[src/rtl/array_2_access_ctrl_if.sv]
// array_2_access_ctrl_if
//   Request/response bundle between a requester and array_2_access_ctrl.
//   master : requester side (drives write/read requests, consumes responses)
//   slave  : controller side
//   Signals: w_valid/w_ready/w_addr/w_mask/w_data   write request channel
//            r_valid/r_ready/r_addr                 read request channel
//            resp_valid/resp_ready/resp_data        read response channel
interface array_2_access_ctrl_if #(
  parameter int ADDR_W = 9,
  parameter int DATA_W = 308,
  parameter int SEGS   = 4
);
  logic              w_valid;
  logic              w_ready;
  logic [ADDR_W-1:0] w_addr;
  logic [SEGS-1:0]   w_mask;
  logic [DATA_W-1:0] w_data;
  logic              r_valid;
  logic              r_ready;
  logic [ADDR_W-1:0] r_addr;
  logic              resp_valid;
  logic              resp_ready;
  logic [DATA_W-1:0] resp_data;

  modport master (
    output w_valid, w_addr, w_mask, w_data,
    input  w_ready,
    output r_valid, r_addr,
    input  r_ready,
    input  resp_valid, resp_data,
    output resp_ready
  );

  modport slave (
    input  w_valid, w_addr, w_mask, w_data,
    output w_ready,
    input  r_valid, r_addr,
    output r_ready,
    output resp_valid, resp_data,
    input  resp_ready
  );
endinterface

[src/rtl/array_2_access_ctrl.sv]
// array_2_access_ctrl
//   Front end for the 512x308 single-port, 4-segment-masked data array.
//   Merges independent read and write channels onto the one RW port.
//   Writes are posted into a small FIFO. A read whose address matches any
//   buffered write is held off until that write has drained. Read data comes
//   back on a valid/ready channel and is held stable under backpressure.
//   Optional feature macro: ARRAY_CTRL_FWD_EN -- a read hit whose youngest
//   matching entry is full-mask is answered from the buffer, not stalled.
// Ports:
//   clock, reset         sole clock, synchronous active-high reset
//   req (slave modport)  write / read / response channels
//   sram_en, sram_wmode  array port enable and write mode
//   sram_addr/wmask/wdata array address, segment mask, write data
//   sram_rdata           array read data, valid the cycle after a read
module array_2_access_ctrl #(
  parameter int ADDR_W     = 9,
  parameter int DATA_W     = 308,
  parameter int SEGS       = 4,
  parameter int WBUF_DEPTH = 4
) (
  input  logic                clock,
  input  logic                reset,
  array_2_access_ctrl_if.slave req,
  output logic                sram_en,
  output logic                sram_wmode,
  output logic [ADDR_W-1:0]   sram_addr,
  output logic [SEGS-1:0]     sram_wmask,
  output logic [DATA_W-1:0]   sram_wdata,
  input  logic [DATA_W-1:0]   sram_rdata
);
  localparam int IDX_W = $clog2(WBUF_DEPTH);
  localparam int PTR_W = IDX_W + 1;

  typedef enum logic [1:0] {OP_IDLE, OP_READ, OP_DRAIN} port_op_e;

  logic [ADDR_W-1:0] wb_addr [WBUF_DEPTH];
  logic [SEGS-1:0]   wb_mask [WBUF_DEPTH];
  logic [DATA_W-1:0] wb_data [WBUF_DEPTH];

  logic [PTR_W-1:0] wr_ptr, rd_ptr, wb_count;
  logic [IDX_W-1:0] wr_idx, rd_idx, hit_idx, scan_idx;
  logic             wb_full, wb_empty;
  logic             hazard, fwd_hit, resp_free;
  logic             r_fire, w_fire, pop;
  port_op_e         port_op;

  logic              resp_valid_q, use_hold;
  logic [DATA_W-1:0] hold_data;

  assign wr_idx   = wr_ptr[IDX_W-1:0];
  assign rd_idx   = rd_ptr[IDX_W-1:0];
  assign wb_count = wr_ptr - rd_ptr;
  // Extra wrap bit: same index with differing wrap bit means full.
  assign wb_full  = (wr_idx == rd_idx) && (wr_ptr[IDX_W] != rd_ptr[IDX_W]);
  assign wb_empty = (wr_ptr == rd_ptr);

  // Scan entries oldest to youngest; the last match is the youngest hit.
  always_comb begin
    hazard   = 1'b0;
    hit_idx  = '0;
    scan_idx = '0;
    for (int k = 0; k < WBUF_DEPTH; k++) begin
      scan_idx = rd_idx + IDX_W'(k);
      if ((PTR_W'(k) < wb_count) && (wb_addr[scan_idx] == req.r_addr)) begin
        hazard  = 1'b1;
        hit_idx = scan_idx;
      end
    end
  end

  always_comb begin
`ifdef ARRAY_CTRL_FWD_EN
    fwd_hit = hazard && (&wb_mask[hit_idx]);
`else
    fwd_hit = 1'b0;
`endif
  end

  assign resp_free   = !resp_valid_q || req.resp_ready;
  assign req.w_ready = !wb_full;
  assign req.r_ready = !wb_full && (!hazard || fwd_hit) && resp_free;
  assign w_fire      = req.w_valid && req.w_ready;
  assign r_fire      = req.r_valid && req.r_ready;

  // One array access per cycle: forced drain, then read, then idle drain.
  always_comb begin
    port_op = OP_IDLE;
    if (reset)
      port_op = OP_IDLE;
    else if (wb_full)
      port_op = OP_DRAIN;
    else if (r_fire && !fwd_hit)
      port_op = OP_READ;
    else if (!wb_empty)
      port_op = OP_DRAIN;
  end

  assign pop = (port_op == OP_DRAIN);

  always_comb begin
    sram_en    = 1'b0;
    sram_wmode = 1'b0;
    sram_addr  = req.r_addr;
    sram_wmask = '0;
    sram_wdata = wb_data[rd_idx];
    if (port_op == OP_READ) begin
      sram_en = 1'b1;
    end else if (port_op == OP_DRAIN) begin
      // A zero-mask entry still pops, but leaves the array untouched.
      sram_en    = |wb_mask[rd_idx];
      sram_wmode = |wb_mask[rd_idx];
      sram_addr  = wb_addr[rd_idx];
      sram_wmask = wb_mask[rd_idx];
    end
  end

  always_ff @(posedge clock) begin
    if (reset) begin
      wr_ptr <= '0;
      rd_ptr <= '0;
    end else begin
      if (w_fire) wr_ptr <= wr_ptr + PTR_W'(1);
      if (pop)    rd_ptr <= rd_ptr + PTR_W'(1);
    end
  end

  always_ff @(posedge clock) begin
    if (w_fire) begin
      wb_addr[wr_idx] <= req.w_addr;
      wb_mask[wr_idx] <= req.w_mask;
      wb_data[wr_idx] <= req.w_data;
    end
  end

  // use_hold selects the hold register once sram_rdata is no longer valid
  // (second cycle of a stalled response) or for a forwarded read.
  always_ff @(posedge clock) begin
    if (reset) begin
      resp_valid_q <= 1'b0;
      use_hold     <= 1'b0;
    end else if (r_fire) begin
      resp_valid_q <= 1'b1;
      use_hold     <= fwd_hit;
    end else if (resp_valid_q && req.resp_ready) begin
      resp_valid_q <= 1'b0;
    end else if (resp_valid_q && !use_hold) begin
      use_hold <= 1'b1;
    end
  end

  always_ff @(posedge clock) begin
    if (r_fire && fwd_hit)
      hold_data <= wb_data[hit_idx];
    else if (resp_valid_q && !req.resp_ready && !use_hold)
      hold_data <= sram_rdata;
  end

  assign req.resp_valid = resp_valid_q;
  assign req.resp_data  = use_hold ? hold_data : sram_rdata;
endmodule
[src/flat_wrapper.sv]
// flat-port wrapper written by rule: the top's interface ports become plain ports
module array_2_access_ctrl_flat 
#(
  parameter int ADDR_W     = 9,
  parameter int DATA_W     = 308,
  parameter int SEGS       = 4,
  parameter int WBUF_DEPTH = 4
)
  (clock, reset, sram_en, sram_wmode, sram_addr, sram_wmask, sram_wdata, sram_rdata, req_w_valid, req_w_addr, req_w_mask, req_w_data, req_w_ready, req_r_valid, req_r_addr, req_r_ready, req_resp_valid, req_resp_data, req_resp_ready);
  array_2_access_ctrl_if #(.ADDR_W(ADDR_W), .DATA_W(DATA_W), .SEGS(SEGS)) req_i ();
  input  logic clock;
  input  logic reset;
  output logic sram_en;
  output logic sram_wmode;
  output logic [ADDR_W-1:0] sram_addr;
  output logic [SEGS-1:0] sram_wmask;
  output logic [DATA_W-1:0] sram_wdata;
  input  logic [DATA_W-1:0] sram_rdata;
  input wire logic [$bits(req_i.w_valid)-1:0] req_w_valid;
  input wire logic [$bits(req_i.w_addr)-1:0] req_w_addr;
  input wire logic [$bits(req_i.w_mask)-1:0] req_w_mask;
  input wire logic [$bits(req_i.w_data)-1:0] req_w_data;
  output wire logic [$bits(req_i.w_ready)-1:0] req_w_ready;
  input wire logic [$bits(req_i.r_valid)-1:0] req_r_valid;
  input wire logic [$bits(req_i.r_addr)-1:0] req_r_addr;
  output wire logic [$bits(req_i.r_ready)-1:0] req_r_ready;
  output wire logic [$bits(req_i.resp_valid)-1:0] req_resp_valid;
  output wire logic [$bits(req_i.resp_data)-1:0] req_resp_data;
  input wire logic [$bits(req_i.resp_ready)-1:0] req_resp_ready;
  assign req_i.w_valid = req_w_valid;
  assign req_i.w_addr = req_w_addr;
  assign req_i.w_mask = req_w_mask;
  assign req_i.w_data = req_w_data;
  assign req_w_ready = req_i.w_ready;
  assign req_i.r_valid = req_r_valid;
  assign req_i.r_addr = req_r_addr;
  assign req_r_ready = req_i.r_ready;
  assign req_resp_valid = req_i.resp_valid;
  assign req_resp_data = req_i.resp_data;
  assign req_i.resp_ready = req_resp_ready;
  array_2_access_ctrl #(.ADDR_W(ADDR_W), .DATA_W(DATA_W), .SEGS(SEGS), .WBUF_DEPTH(WBUF_DEPTH)) u_core (.clock(clock), .reset(reset), .req(req_i), .sram_en(sram_en), .sram_wmode(sram_wmode), .sram_addr(sram_addr), .sram_wmask(sram_wmask), .sram_wdata(sram_wdata), .sram_rdata(sram_rdata));
endmodule
[config.mk]
export PLATFORM = ihp-sg13g2
export DESIGN_NAME = array_2_access_ctrl_flat
export DESIGN_NICKNAME = d
export VERILOG_FILES = /design/src/rtl/array_2_access_ctrl_if.sv /design/src/rtl/array_2_access_ctrl.sv /design/src/flat_wrapper.sv
export SDC_FILE = /design/constraint.sdc
export NUM_CORES = 1
export LEC_CHECK = 0
export BUFFER_PORTS_ARGS = -buffer_cell sg13g2_buf_2
export CAP_MARGIN = 20
export CORE_UTILIZATION = 45
export CTS_BUF_LIST = sg13g2_buf_16
export DETAILED_ROUTE_END_ITERATION = 8
export PLACE_DENSITY = 0.68
export SYNTH_ARGS = -nofsm -noshare
export SYNTH_HDL_FRONTEND = slang
export SYNTH_SLANG_ARGS = --single-unit
[constraint.sdc]
create_clock -name clock -period 4.4 [get_ports clock]
set_input_delay 0 -clock clock [delete_from_list [all_inputs] [get_ports clock]]
set_output_delay 0 -clock clock [all_outputs]
set_load 0.02 [all_outputs]
## Yosys cells after proc, flatten, opt, wreduce, memory -nomap -nowiden

Memories as Yosys holds them, arrays and structs flattened. A register that Yosys moved wholly into a read port is not among the register bits.
Cells that the tools add are included.

| word-level totals | value |
|---|---|
| register bits after elaboration | 316 |
| bits in writable memories | 1284 |
| bits of input ports | 643 |
| word-level logic and storage cells | 77 |
| memories kept | 3 |

Memories:

| name | depth | bits a word | rd ports | clocked after memory_dff | write ports | line | text |
|---|---|---|---|---|---|---|---|
| u_core.wb_data | 4 | 308 | 1 | 1 | 1 | array_2_access_ctrl.sv:38 | `logic [DATA_W-1:0] wb_data [WBUF_DEPTH];` |
| u_core.wb_addr | 4 | 9 | 4 | 1 | 1 | array_2_access_ctrl.sv:36 | `logic [ADDR_W-1:0] wb_addr [WBUF_DEPTH];` |
| u_core.wb_mask | 4 | 4 | 1 | 1 | 1 | array_2_access_ctrl.sv:37 | `logic [SEGS-1:0] wb_mask [WBUF_DEPTH];` |

| cells by class | value |
|---|---|
| $add $sub $neg | 6 |
| magnitude comparators | 4 |
| equal/unequal tests | 9 |
| multiplexer cells | 26 |
| bitwise gates (word level) | 1 |
| reduce and logical (&&, ||, !) cells | 23 |

Operators by type and width:

| operator | count |
|---|---|
| $mux 308 | 1 |
| $eq 9x9->1 | 4 |
| $mux 2 | 10 |
| $mux 9 | 2 |
| $logic_and 1x1->1 | 13 |
| $mux 1 | 11 |
| $mux 4 | 2 |
| $add 3x1->3 const B | 2 |
| $lt 1x3->1 const A | 2 |
| $lt 2x3->1 const A | 2 |
| $logic_not 1->1 | 5 |
| $add 2x2->2 const B | 2 |
| $reduce_or 4->1 | 1 |
| $eq 3x3->1 | 1 |
| $sub 3x3->3 | 1 |
| $add 2x1->2 const B | 1 |
| $eq 2x1->1 const B | 1 |
| $eq 2x2->1 | 1 |
| $eq 2x2->1 const B | 1 |
| $reduce_and 2->1 | 1 |
| $reduce_bool 2->1 | 1 |
| $reduce_or 2->1 | 1 |
| $logic_or 1x1->1 | 1 |
| $ne 1x1->1 | 1 |
| $not 1->1 | 1 |

## Longest topological paths before layout

Gate-level depths: netlist of run 1.

| logic depth | value |
|---|---|
| word-level depth | 17 |
| mapped depth | 14 |
| depth with buffers taken out | 8 |

## Least setup slack after synthesis of run 1

OpenSTA, ideal clock, no wires.

| timing path | value |
|---|---|
| path kind | register -> output |
| start point | register u_core.rd_ptr[1] |
| end point | output sram_addr[3] |
| data arrival time | 1.636 ns |
| setup slack | 2.764 ns |
| stages on the path, launching flop included | 14 |
| path buffers | 5 |
| path through | dfrbpq_1 > buf_8 > buf_8 > mux2_1 > mux2_1 > xor2_1 > nor4_1 > a22oi_1 > a21o_1 > buf_4 > a21o_2 > buf_8 > buf_16 > mux2_2 |

| on the way | value |
|---|---|
| longest elaborated chain between the ends | 17 |

RTL lines:

| what | line | text |
|---|---|---|
| from (decl) | array_2_access_ctrl.sv:40 | `logic [PTR_W-1:0] wr_ptr, rd_ptr, wb_count;` |
| from (signal assigned) | array_2_access_ctrl.sv:123 | `if (pop) rd_ptr <= rd_ptr + PTR_W'(1);` |
| $add 2x1->2 / $sub 3x3->3 (equally long branches) | array_2_access_ctrl.sv:63, array_2_access_ctrl.sv:52 |  |
| $mem_v2 4x9 / $lt 1x3->1 (equally long branches) | -- |  |
| $eq 9x9->1 / $logic_and 1x1->1 (equally long branches) | array_2_access_ctrl.sv:64 | `if ((PTR_W'(k) < wb_count) && (wb_addr[scan_idx] == req.r_addr)) begin` |
| $logic_and 1x1->1 / $mux 1 (equally long branches) | array_2_access_ctrl.sv:64 |  |
| $mux 1 (3 in a row) | array_2_access_ctrl.sv:64 |  |
| $logic_not 1->1 | array_2_access_ctrl.sv:81 | `assign req.r_ready = !wb_full && (!hazard \|\| fwd_hit) && resp_free;` |
| $logic_and 1x1->1 (2 in a row) | array_2_access_ctrl.sv:81 |  |
| $logic_and 1x1->1 | array_2_access_ctrl.sv:83 | `assign r_fire = req.r_valid && req.r_ready;` |
| $mux 2 | array_2_access_ctrl.sv:92 | `else if (r_fire && !fwd_hit)` |
| $mux 2 (*) | array_2_access_ctrl.sv:90 | `else if (wb_full)` |
| $mux 2 (*) | array_2_access_ctrl.sv:88 | `if (reset)` |
| $eq 2x2->1 | array_2_access_ctrl.sv:108 | `end else if (port_op == OP_DRAIN) begin` |
| $mux 9 | array_2_access_ctrl.sv:108 |  |
| $mux 9 (*) | array_2_access_ctrl.sv:106 | `if (port_op == OP_READ) begin` |
| to (decl) | flat_wrapper.sv:15 | `output logic [ADDR_W-1:0] sram_addr;` |

Every way passes the cells marked *; elsewhere a longest branch is shown, timed or not.

## Worst setup path after layout of run 1

| timing path | value |
|---|---|
| start point | register u_core.rd_ptr[0] |
| end point | output sram_addr[1] |

The elaborated chain is that of the path after synthesis.

==> summary.txt, run 1 <==
Yosys
  • Synth warnings: 1
  • Post-synthesis sequential area ratio: 0.595
  • Cells after synthesis: 4339
  • Most used DFF post-synth: dfrbpq_1
  • Area leader, netlist: dfrbpq_1
  • Top-count cell post-synth: mux2_1
  • Synth Area per Inst: 30.4 sq um
  • Yosys cell types: 36
  • Top-area cell type share of the netlist area: 0.595
  • Most instantiated cells after synthesis: mux2_1 (1929), dfrbpq_1 (1602), mux4_1 (338)
  • Synthesized flop and latch total: 1602
  • Area contributors post-synth: dfrbpq_1 (60%), mux2_1 (27%), mux4_1 (9.8%)
  • Cell Area, Synth: 132000 sq um

Floorplan
  • Floorplan row count: 142
  • DIE HEIGHT: 576 um
  • Initial Util: 0.454
  • I/O pins: 1277
  • Die X: 576 um
  • Core ar.: 290000 sq um
  • Tapcells: 0
  • Total die area: 332000 sq um

Hold path
  • Hold Path Class: in2reg
  • Min-delay src: sram_rdata[22]

Critical path
  • R2R depth: 12
  • Reg2Reg Setup Slack: 1.45 ns
  • Critical Path Fanout Max: 8
  • Worst Path Required: 4.40 ns
  • CP Launch Point: u_core.rd_ptr[0]
  • Element type at the critical path end: output port
  • Critical path startpoint category: flop
  • Crit path kind: reg2out
  • R2R Path Start: u_core.wr_ptr[1]
  • Critical Path AT: 3.07 ns
  • Reg2Reg Capture Point: u_core.wb_data[2][31]
  • CP Capture Point: sram_addr[1]

Placed design
  • DP Area: 154000 sq um
  • I/O Buffers: 1276
  • HPWL Detailed: 255000 um
  • Place WS: 1.66 ns
  • GP Congestion: 0.734

Power and ir drop
  • PD cells: 278 nW/um^2
  • VDD IR-drop max: 3.98 mV
  • Leakage: 8570 nW

Final layout
  • Multi-input logic area: 49300 sq um
  • Share of cells above drive strength 1: 0.187
  • Reg area: 78500 sq um
  • Filler cells: 13000
  • Final #Nets: 9025
  • Finished Cell Area: 180000 sq um
  • Area growth, synth to finish: 36.2%

STA
  • Worst Max-Slew Pin Slew: 0.580 ns
  • Max Slew Vio Count: 0
  • Crit share post-route: 0.698
  • Sum Neg Setup Slack: 0 ns
  • Min Tclk post-route: 3.07 ns
  • Worst Clk Skew: 0.0220 ns
  • Fmax: 326 MHz
  • Slew headroom: 0.769
  • Worst Slack Setup Final: 1.33 ns
  • Max-fanout violation count: 1
  • RSZ-0062 raised after global routing: false
  • Final count of negative-setup-slack endpoints: 0
  • Hold_ws: 0.143 ns
  • Final hold viol count: 0

Routing
  • First-pass iteration count of the detailed router: 5
  • Routed len/inst: 39.7 um
  • Post-DRT Antenna Nets: 0
  • Vias per inst: 5.87
  • Initial DRC Count: 3183
  • Routed via count: 49300
  • Metal4 routed WL: 13100 um
  • Metal3 wire len: 143000 um
  • Metal2 WL: 177000 um
  • DRC viols: 0
  • Routed WL: 334000 um

Status
  • Status: finished, violations left
  • Violated checks: max-fanout violations

Global routing
  • First-pass GRT wire length: 469000 um
  • Largest net degree at the start of global routing: 17
  • Grt ovf: 0
  • Total GRT Usage: 0.124
  • Vias in the first global route: 53300
  • Initial antenna violation count: 25

Clocking
  • Max clock buf depth: 4
  • Clock Sinks: 1602
  • Inserted Clock Buffers: 250
  • CTS Root Cell: buf_16
  • Post_cts resized: 0
  • Clock slew at reported path FFs: 0.02 ns
  • Later-pin clock latency in the skew report: 0.45 ns
  • CTS tree: done
  • CTS H-Tree Depth: 5

Run
  • # Max-Cap Violations: 0
kinds of logic (layout without fill, tap and decap cells):
family / after synthesis / in the layout / synth area share
AOI/OAI and AO/OA: 14 / 14 / 0.00109
xor gates and xnor gates: 45 / 45 / 0.00495
buffers and inverters: 350 / 2800 / 0.0307
DFF: 1602 / 1602 / 0.595
muxes: 2272 / 2272 / 0.364
other: 1 / 1612 / 0.0000550
and+or+nand+nor: 55 / 55 / 0.00429
layer usage:
| metal | vias to the layer above | track usage | part of all wire |
|---|---|---|---|
| Metal1 | 24300 | - | - |
| Metal2 | 23800 | 0.305 | 0.53 |
| Metal3 | 1153 | 0.194 | 0.43 |
| Metal4 | 68 | 0.00769 | 0.039 |
| Metal5 | - | 0.000252 | 0.0019 |
cell type report:
class | instances | share of cell area
flip-flops and latches | 1602 | 0.437
multi-input cells | 2386 | 0.275
repair buffers | 2538 | 0.158
clock buffers | 260 | 0.0657
tie cells | 1602 | 0.0647
diodes | 10 | 0.000303
inverters | 2 | 0.0000606
repair_timing:
| item | CTS | global route |
|---|---|---|
| hold buffers | 803 | 27 |
| hold endpoints to repair | 1602 | 53 |
| setup buffers | 0 | 0 |
critical path, cell delays in order (launching register included):
cell and delay (ns):
dfrbpq_1 0.27, buf_1 0.22, buf_1 0.34, buf_1 0.26, mux4_1 0.19, xnor2_1 0.09, nand4_1 0.13, nor3_1 0.13
a22oi_1 0.10, a21o_1 0.19, a21o_2 0.24, buf_1 0.19, mux2_1 0.18, buf_2 0.11
worst min path at each step:
stage | endpoint | cells after the start | slack (ns)
after floorplan | req_resp_data[0] | 1 | 0.13
after global placement | u_core.hold_data[281] | 2 | 0.20
after detailed placement | u_core.hold_data[281] | 2 | 0.20
after CTS | u_core.wb_data[3][56] | 3 | 0.0002
after global routing | u_core.hold_data[283] | 3 | -0.004
final | u_core.hold_data[22] | 3 | 0.14
report_power, final:
part | switching (mW) | internal, mW | total, mW
registers | 1.70 | 25.9 | 27.6
clock network | 4.45 | 8.59 | 13.0
logic | 3.95 | 5.39 | 9.34
placed cells by master, fill, tap and decap left out, types with 10 or more instances in the layout:
cell | netlist | layout
antennanp | 0 | 10
buf_1 | 178 | 411
buf_16 | 2 | 260
buf_2 | 77 | 1295
dfrbpq_1 | 1602 | 1602
dlygate4sd3_1 | 0 | 830
mux2_1 | 1929 | 1929
mux4_1 | 338 | 338
tiehi | 1 | 1602
xnor2_1 | 34 | 34
xor2_1 | 11 | 11
flip-flops by register name, summed over array words and instances, names as in the netlist, named ones only:
| register | cells |
|---|---|
| u_core.req.resp_valid | 1 |
| u_core.wb_mask | 16 |
| u_core.wb_data | 1232 |
| u_core.rd_ptr | 3 |
| u_core.wr_ptr | 3 |
| u_core.wb_addr | 36 |
| u_core.use_hold | 1 |
| u_core.hold_data | 308 |
through the flow:
stage	power, mW	std cells	utilization
2_1_floorplan	33.3	5940	-
3_3_place_gp	36.3	7300	0.531
3_5_place_dp	36.4	7300	0.531
4_1_cts	50.0	8363	0.617
5_1_grt	51.5	8400	0.619
6_report	50.0	8400	0.619
No activity file was read; power rests on OpenSTA's default activity.
==> run 2: changes to the inputs <==
--- a/config.mk
+++ b/config.mk
@@ -5,12 +5,13 @@
 export SDC_FILE = /design/constraint.sdc
 export NUM_CORES = 1
 export LEC_CHECK = 0
+export ABC_AREA = 1
 export BUFFER_PORTS_ARGS = -buffer_cell sg13g2_buf_2
 export CAP_MARGIN = 20
 export CORE_UTILIZATION = 45
 export CTS_BUF_LIST = sg13g2_buf_16
 export DETAILED_ROUTE_END_ITERATION = 8
-export PLACE_DENSITY = 0.68
+export PLACE_DENSITY = 0.67
 export SYNTH_ARGS = -nofsm -noshare
 export SYNTH_HDL_FRONTEND = slang
 export SYNTH_SLANG_ARGS = --single-unit
==> constraint.sdc (replaced) <==
create_clock -name clock -period 3.07 [get_ports clock]
set_input_delay 0 -clock clock [delete_from_list [all_inputs] [get_ports clock]]
set_output_delay 0 -clock clock [all_outputs]
set_load 0.02 [all_outputs]
==> run 2 against run 1 <==
The flow still finishes with violations (max-fanout violations). Combinational power increased by 58%. Critical path type unchanged. Wire length increased by 12%. Critical path depth decreased by 2. Largest cell class unchanged. Largest power group unchanged. Highest routed layer unchanged. Register-to-register slack got worse by 0.84 ns.
==> summary.txt, run 2 <==
Final layout
  • Area growth, synth to finish: 34.6% (was 36.2%)
  • Final Non-Filler Cells: 13000 (was 8400)
  • Commonest non-fill, non-tap cell in the layout: nand2_1 (was mux2_1)
  • Final #Nets: 13600 (was 9025)
  • Largest register FFs: 1232 (unchanged)
  • Top flop regs: u_core.wb_data x1232, u_core.hold_data x308, u_core.wb_addr x36 (unchanged)
  • Filler cells: 15300 (was 13000)
  • Most frequent cells in the layout: nand2_1 (2759), o21ai_1 (1917), dfrbpq_1 (1602), tiehi (1602), buf_2 (1314) (was mux2_1 (1929), dfrbpq_1 (1602), tiehi (1602), buf_2 (1295), dlygate4sd3_1 (830))
  • Utilization after layout: 0.612 (was 0.619)
  • Top reg by flops: u_core.wb_data (unchanged)
  • Share of cells above drive strength 1: 0.126 (was 0.187)
  • Reg area: 78500 sq um (unchanged)
  • Multi-input logic area: 48300 sq um (was 49300 sq um)

Critical path
  • R2R Path Start: u_core.rd_ptr[0] (was u_core.wr_ptr[1])
  • Critical Path Fanout Max: 8 (unchanged)
  • Crit path max-delay cell type: dfrbpq_1 (was buf_1)
  • Worst-path cell chain: inv_2 > buf_2 > buf_1 > buf_1 > buf_1 > buf_1 > buf_1 > buf_1 > a21oi_1 > a22oi_1 > buf_2 (was buf_1 > buf_1 > buf_1 > mux4_1 > xnor2_1 > nand4_1 > nor3_1 > a22oi_1 > a21o_1 > a21o_2 > buf_1 > mux2_1 > buf_2)
  • Crit path kind: reg2out (unchanged)
  • Critical path startpoint category: flop (unchanged)
  • Element type at the critical path end: output port (unchanged)
  • Critical Path AT: 2.75 ns (was 3.07 ns)
  • Worst Path Required: 3.07 ns (was 4.40 ns)
  • Crit path largest cell delay: 0.29 ns (was 0.34 ns)
  • CP most frequent cell: buf_1 (unchanged)

Placed design
  • I/O Buffers: 1276 (unchanged)
  • Placed insts: 12000 (was 7300)
  • Place WS: 0.421 ns (was 1.66 ns)
  • GP Congestion: 0.568 (was 0.734)
  • HPWL Detailed: 284000 um (was 255000 um)

Clocking
  • CTS tree: done (unchanged)
  • Max clock buf depth: 4 (unchanged)
  • Clock Sinks: 1602 (unchanged)
  • Later-pin clock latency in the skew report: 0.45 ns (about the same)
  • Clock slew at reported path FFs: 0.02 ns (about the same)
  • CTS H-Tree Depth: 5 (unchanged)
  • CTS Root Cell: buf_16 (unchanged)
  • Inserted Clock Buffers: 250 (unchanged)

STA
  • Final hold viol count: 0 (unchanged)
  • Fmax: 364 MHz
  • Max-fanout violation count: 1 (unchanged)
  • Worst Max-Slew Pin Slew: 0.539 ns (was 0.580 ns)
  • Sum Neg Setup Slack: 0 ns (unchanged)
  • Crit share post-route: 0.895
  • Hold_ws: 0.150 ns (was 0.143 ns)
  • RSZ-0062 raised after global routing: false (unchanged)
  • Max Slew Vio Count: 0 (unchanged)
  • Min Tclk post-route: 2.75 ns
  • Worst Clk Skew: 0.0178 ns (was 0.0220 ns)
  • Slew headroom: 0.785 (was 0.769)
  • Worst Slack Setup Final: 0.323 ns (was 1.33 ns)
  • Final count of negative-setup-slack endpoints: 0 (unchanged)

Global routing
  • Total GRT Usage: 0.133 (was 0.124)
  • Largest net degree at the start of global routing: 17 (unchanged)
  • Vias in the first global route: 73000 (was 53300)
  • First-pass GRT wire length: 545000 um (was 469000 um)
  • Initial antenna violation count: 12 (was 25)
  • Grt ovf: 0 (unchanged)

Floorplan
  • Total die area: 346000 sq um (was 332000 sq um)
  • Floorplan row count: 145 (was 142)
  • Die X: 588 um (was 576 um)
  • Core ar.: 303000 sq um (was 290000 sq um)
  • DIE HEIGHT: 588 um (was 576 um)
  • I/O pins: 1277 (unchanged)
  • Tapcells: 0 (unchanged)
  • Initial Util: 0.454 (about the same)

Yosys
  • Most instantiated cells after synthesis: nand2_1 (2759), o21ai_1 (1917), dfrbpq_1 (1602) (was mux2_1 (1929), dfrbpq_1 (1602), mux4_1 (338))
  • Compound-gate portion of the synthesized area: 0.193 (was 0.00109)
  • Top-area cell type share of the netlist area: 0.570 (was 0.595)
  • Yosys cell types: 30 (was 36)
  • Post-synthesis sequential area ratio: 0.570 (was 0.595)
  • Cell Area, Synth: 138000 sq um (was 132000 sq um)
  • Cells after synthesis: 8767 (was 4339)
  • Synth warnings: 1 (unchanged)
  • Largest family of logic cells by synthesized area: compound AO/OA/AOI/OAI gates (was multiplexers)
  • Synth Area per Inst: 15.7 sq um (was 30.4 sq um)
  • Mux cell area share after synthesis: 0 (was 0.364)
  • XOR/XNOR share of the synthesized area: 0.00200 (was 0.00495)
  • Area contributors post-synth: dfrbpq_1 (57%), nand2_1 (15%), o21ai_1 (13%) (was dfrbpq_1 (60%), mux2_1 (27%), mux4_1 (9.8%))
  • Synthesized flop and latch total: 1602 (unchanged)
  • Simple-gate portion of the synthesized area: 0.155 (was 0.00429)
  • Most used DFF post-synth: dfrbpq_1 (unchanged)
  • Area leader, netlist: dfrbpq_1 (unchanged)
  • Top-count cell post-synth: nand2_1 (was mux2_1)

Routing
  • Post-DRT Antenna Nets: 0 (unchanged)
  • Initial DRC Count: 5368 (was 3183)
  • Routed WL: 374000 um (was 334000 um)
  • Routed via count: 74900 (was 49300)
  • Vias per inst: 5.76 (was 5.87)
  • Routed len/inst: 28.8 um (was 39.7 um)
  • DRC viols: 0 (unchanged)
  • First-pass iteration count of the detailed router: 7 (was 5)

Power and ir drop
  • PD cells: 384 nW/um^2 (was 278 nW/um^2)
  • Leakage: 8700 nW (was 8570 nW)
  • VDD IR-drop max: 25.8 mV (was 3.98 mV)

Hold path
  • Min-delay src: sram_rdata[152] (was sram_rdata[22])
  • Hold Path Class: in2reg (unchanged)

Status
  • Violated checks: max-fanout violations (unchanged)
  • Status: finished, violations left (unchanged)

Run
  • # Max-Cap Violations: 0 (unchanged)
## run 2: layout make-up
type,instances,share of cell area
inverters,672,0.0199
diodes,5,0.000147
repair buffers,3050,0.170
flip-flops and latches,1602,0.423
multi-input cells,5795,0.260
tie cells,1602,0.0627
clock buffers,260,0.0636
## run 2: layer usage
metal	global-route usage	wire (um)	vias to the layer above	part of all wire
Metal1	-	-	36900	-
Metal2	0.322	186000	34800	0.50
Metal3	0.207	161000	3021	0.43
Metal5	0.000879	1270	-	0.0034
Metal4	0.0125	26300	126	0.070
## run 2: worst max-delay path, delay by kind of cell (launching register included)
kind                   cells  cell delay (ns)
buffers and inverters      9             1.82
flip-flops                 1             0.29
AO/OA/AOI/OAI              2             0.18
## run 2: what timing repair did
item | in CTS | in global routing
hold buffers | 752 | 0
pin swaps | 0 | 0
hold endpoints to repair | 1602 | 0
gates resized for setup | 2 | 15
setup endpoints to repair | 11 | 44
cloned | 0 | 0
setup buffers | 3 | 0
## run 2: report_power, final
| part | switching (mW) | internal [mW] |
|---|---|---|
| sequential | 2.05 | 35.7 |
| clock | 6.38 | 12.3 |
| combinational | 9.51 | 5.29 |
## run 2: cells by family (layout without fill, tap and decap cells)
group	after synthesis	after routing
other	1	1607
xor gates and xnor gates	19	19
AOI/OAI and AO/OA	2868	2868
DFF	1602	1602
buffers and inverters	1369	3982
and+or+nand+nor	2908	2908
## run 2: worst paths after layout
kind / endpoint / slack, ns / cells past startpoint
setup / recovery: sram_wdata[91] / 0.32 / 11
hold / removal: u_core.hold_data[152] / 0.15 / 4
setup reg to reg: u_core.wb_data[3][146] / 0.61 / 13
hold reg to reg: u_core.wb_data[2][102] / 0.29 / 2
## run 2: per-stage QoR
step | total power, mW | cell area (sq um)
5_1_grt | 74.0 | 185000
4_1_cts | 71.1 | 185000
3_5_place_dp | 51.8 | 161000
2_1_floorplan | 45.9 | 149000
6_report | 71.2 | 185000
3_3_place_gp | 51.4 | 161000
==> run 3: changes to the inputs <==
--- a/config.mk
+++ b/config.mk
@@ -8,10 +8,10 @@
 export ABC_AREA = 1
 export BUFFER_PORTS_ARGS = -buffer_cell sg13g2_buf_2
 export CAP_MARGIN = 20
-export CORE_UTILIZATION = 45
+export CORE_UTILIZATION = 55
 export CTS_BUF_LIST = sg13g2_buf_16
 export DETAILED_ROUTE_END_ITERATION = 8
-export PLACE_DENSITY = 0.67
+export PLACE_DENSITY = 0.8
 export SYNTH_ARGS = -nofsm -noshare
 export SYNTH_HDL_FRONTEND = slang
 export SYNTH_SLANG_ARGS = --single-unit
==> run 3 against run 2 <==
The run still ends with max-fanout violations unresolved. Global-route usage rose by 4.3 points. Flip-flop and latch count did not move. Hold slack got worse by 0.012 ns. Non-clock buffer count fell by 101. Critical path type unchanged. Critical endpoint is now sram_addr[0]. Largest power group unchanged. Highest routed layer unchanged.
==> summary.txt, run 3 (synthesis gave the netlist of run 2 again) <==
Status
  • Status: finished, violations left (unchanged)
  • Violated checks: max-fanout violations (unchanged)

STA
  • Worst Max-Slew Pin Slew: 0.836 ns (was 0.539 ns)
  • Crit share post-route: 0.903 (was 0.895)
  • Final hold viol count: 0 (unchanged)
  • Slew headroom: 0.667 (was 0.785)
  • Max-fanout violation count: 1 (unchanged)
  • Fmax: 361 MHz (was 364 MHz)
  • Max Slew Vio Count: 0 (unchanged)
  • Worst Slack Setup Final: 0.299 ns (was 0.323 ns)
  • Final count of negative-setup-slack endpoints: 0 (unchanged)
  • Min Tclk post-route: 2.77 ns (was 2.75 ns)
  • RSZ-0062 raised after global routing: false (unchanged)
  • Worst Clk Skew: 0.0149 ns (was 0.0178 ns)
  • Sum Neg Setup Slack: 0 ns (unchanged)

Placed design
  • Place WS: 0.383 ns (was 0.421 ns)
  • I/O Buffers: 1276 (unchanged)
  • GP Congestion: 0.660 (was 0.568)
  • DP Area: 161000 sq um (about the same)
  • HPWL Detailed: 285000 um (was 284000 um)

Clocking
  • Later-pin clock latency in the skew report: 0.45 ns (about the same)
  • Max clock buf depth: 4 (unchanged)
  • Clock slew at reported path FFs: 0.02 ns (about the same)
  • CTS Root Cell: buf_16 (unchanged)
  • CTS tree: done (unchanged)
  • Inserted Clock Buffers: 250 (unchanged)
  • Clock Sinks: 1602 (unchanged)
  • CTS H-Tree Depth: 5 (unchanged)

Critical path
  • CP Buf/Inv Count: 6 (was 9)
  • Worst-path cell chain: buf_2 > buf_1 > buf_1 > nor2_2 > nand2_1 > nand2_1 > nor2_1 > xnor2_1 > nand2_1 > nor2_1 > nand3_1 > nand2_1 > nand2_2 > nand3_1 > nand3_1 > buf_4 > buf_1 > o21ai_1 > buf_2 (was inv_2 > buf_2 > buf_1 > buf_1 > buf_1 > buf_1 > buf_1 > buf_1 > a21oi_1 > a22oi_1 > buf_2)
  • Critical Path Fanout Max: 8 (unchanged)
  • Critical path startpoint category: flop (unchanged)
  • CP Launch Point: u_core.rd_ptr[0]
  • WP depth: 19 (was 11)
  • Crit path kind: reg2out (unchanged)
  • Crit path max-delay cell type: dfrbpq_1 (unchanged)
  • Reg2Reg Setup Slack: 0.35 ns (was 0.61 ns)
  • CP top delay family: buffers and inverters (unchanged)
  • R2R Path Start: u_core.rd_ptr[1] (was u_core.rd_ptr[0])
  • CP most frequent cell: nand2_1 (was buf_1)
  • Critical Path AT: 2.77 ns (was 2.75 ns)
  • Element type at the critical path end: output port (unchanged)
  • Worst Path Required: 3.07 ns (about the same)
  • Crit path largest cell delay: 0.26 ns (was 0.29 ns)
  • R2R depth: 13 (unchanged)

Routing
  • Routed WL: 411000 um (was 374000 um)
  • First-pass iteration count of the detailed router: 5 (was 7)
  • Routed via count: 80300 (was 74900)
  • Initial DRC Count: 8260 (was 5368)
  • Vias per inst: 6.23 (was 5.76)
  • Routed len/inst: 31.9 um (was 28.8 um)
  • DRC viols: 0 (unchanged)
  • Post-DRT Antenna Nets: 0 (unchanged)

Final layout
  • Final #Nets: 13500 (was 13600)
  • Area growth, synth to finish: 33.5% (was 34.6%)
  • Top reg by flops: u_core.wb_data (unchanged)
  • Finished Cell Area: 184000 sq um (was 185000 sq um)
  • Most frequent cells in the layout: nand2_1 (2759), o21ai_1 (1917), dfrbpq_1 (1602), tiehi (1602), buf_2 (1316) (was nand2_1 (2759), o21ai_1 (1917), dfrbpq_1 (1602), tiehi (1602), buf_2 (1314))
  • Commonest non-fill, non-tap cell in the layout: nand2_1 (unchanged)
  • Top flop regs: u_core.wb_data x1232, u_core.hold_data x308, u_core.wb_addr x36 (unchanged)
  • Largest register FFs: 1232 (unchanged)
  • Share of cells above drive strength 1: 0.127 (was 0.126)
  • Filler cells: 9699 (was 15300)

Floorplan
  • Total die area: 287000 sq um (was 346000 sq um)
  • Tapcells: 0 (unchanged)
  • DIE HEIGHT: 535 um (was 588 um)
  • I/O pins: 1277 (unchanged)
  • Initial Util: 0.552 (was 0.454)
  • Die X: 535 um (was 588 um)
  • Core ar.: 250000 sq um (was 303000 sq um)
  • Floorplan row count: 132 (was 145)

Global routing
  • Initial antenna violation count: 10 (was 12)
  • Total GRT Usage: 0.176 (was 0.133)
  • Vias in the first global route: 76400 (was 73000)
  • First-pass GRT wire length: 593000 um (was 545000 um)
  • Largest net degree at the start of global routing: 17 (unchanged)
  • Grt ovf: 0 (unchanged)

Hold path
  • Min-delay src: reset (was sram_rdata[152])
  • Hold Path Class: in2reg (unchanged)
  • WHS Path Cells: 3 (was 4)

Power and ir drop
  • Total power: 71.8 mW (was 71.2 mW)
  • VDD IR-drop max: 24.1 mV (was 25.8 mV)
  • PD cells: 391 nW/um^2 (was 384 nW/um^2)
  • Leakage: 5730 nW (was 8700 nW)

Run
  • # Max-Cap Violations: 0 (unchanged)
==> run 3: cell count changes in the layout (fill, tap and decap cells not counted) <==
cell           before   now
antennanp           5     9
buf_1             968   958
buf_2            1314  1316
buf_4              12    11
buf_8               4     5
dlygate4sd3_1     752   659
==> run 3: cell type report <==
type	instances	area, sq um	share of cell area
flip-flops and latches	1602	78500	0.427
multi-input cells	5795	48300	0.263
repair buffers	2949	29900	0.163
clock buffers	260	11800	0.0641
tie cells	1602	11600	0.0632
inverters	672	3690	0.0201
diodes	9	49.0	0.000266
==> run 3: tightest hold or removal path: cells and delay by family <==
kind,cells,cell delay [ns]
buffers and inverters,2,0.48
and+or+nand+nor,1,0.06
==> run 3: power breakdown <==
group	internal [mW]	total, mW	switching [mW]
sequential	35.7	37.9	2.24
combinational	5.21	15.1	9.93
clock	12.3	18.8	6.45
total	53.2	71.8	18.6
==> run 3: what timing repair did <==
action	CTS	global route
setup buffers	2	0
endpoints found under the setup margin	11	50
endpoints found under the hold margin	1602	0
hold buffers	659	0
gates resized for setup	0	12
==> run 3: final timing paths <==
check,end
setup / recovery,sram_addr[0]
hold reg to reg,u_core.wb_data[2][213]
setup reg to reg,u_core.wb_data[2][12]
hold / removal,u_core.wr_ptr[1]
==> run 3: layer usage <==
| layer | track usage | share of wire | wire, um | vias up |
|---|---|---|---|---|
| Metal2 | 0.408 | 0.45 | 183000 | 37100 |
| Metal1 | - | - | - | 36700 |
| Metal4 | 0.0452 | 0.13 | 53300 | 469 |
| Metal5 | 0.00351 | 0.011 | 4630 | - |
| Metal3 | 0.262 | 0.41 | 170000 | 6004 |
==> run 3: through the flow <==
step,instances,util,hold slack [ns]
2_1_floorplan,10400,-,0.0849
3_3_place_gp,12000,0.646,0.195
3_5_place_dp,12000,0.646,0.198
4_1_cts,12900,0.736,0.000310
5_1_grt,12900,0.737,0.0104
6_report,12900,0.737,0.138
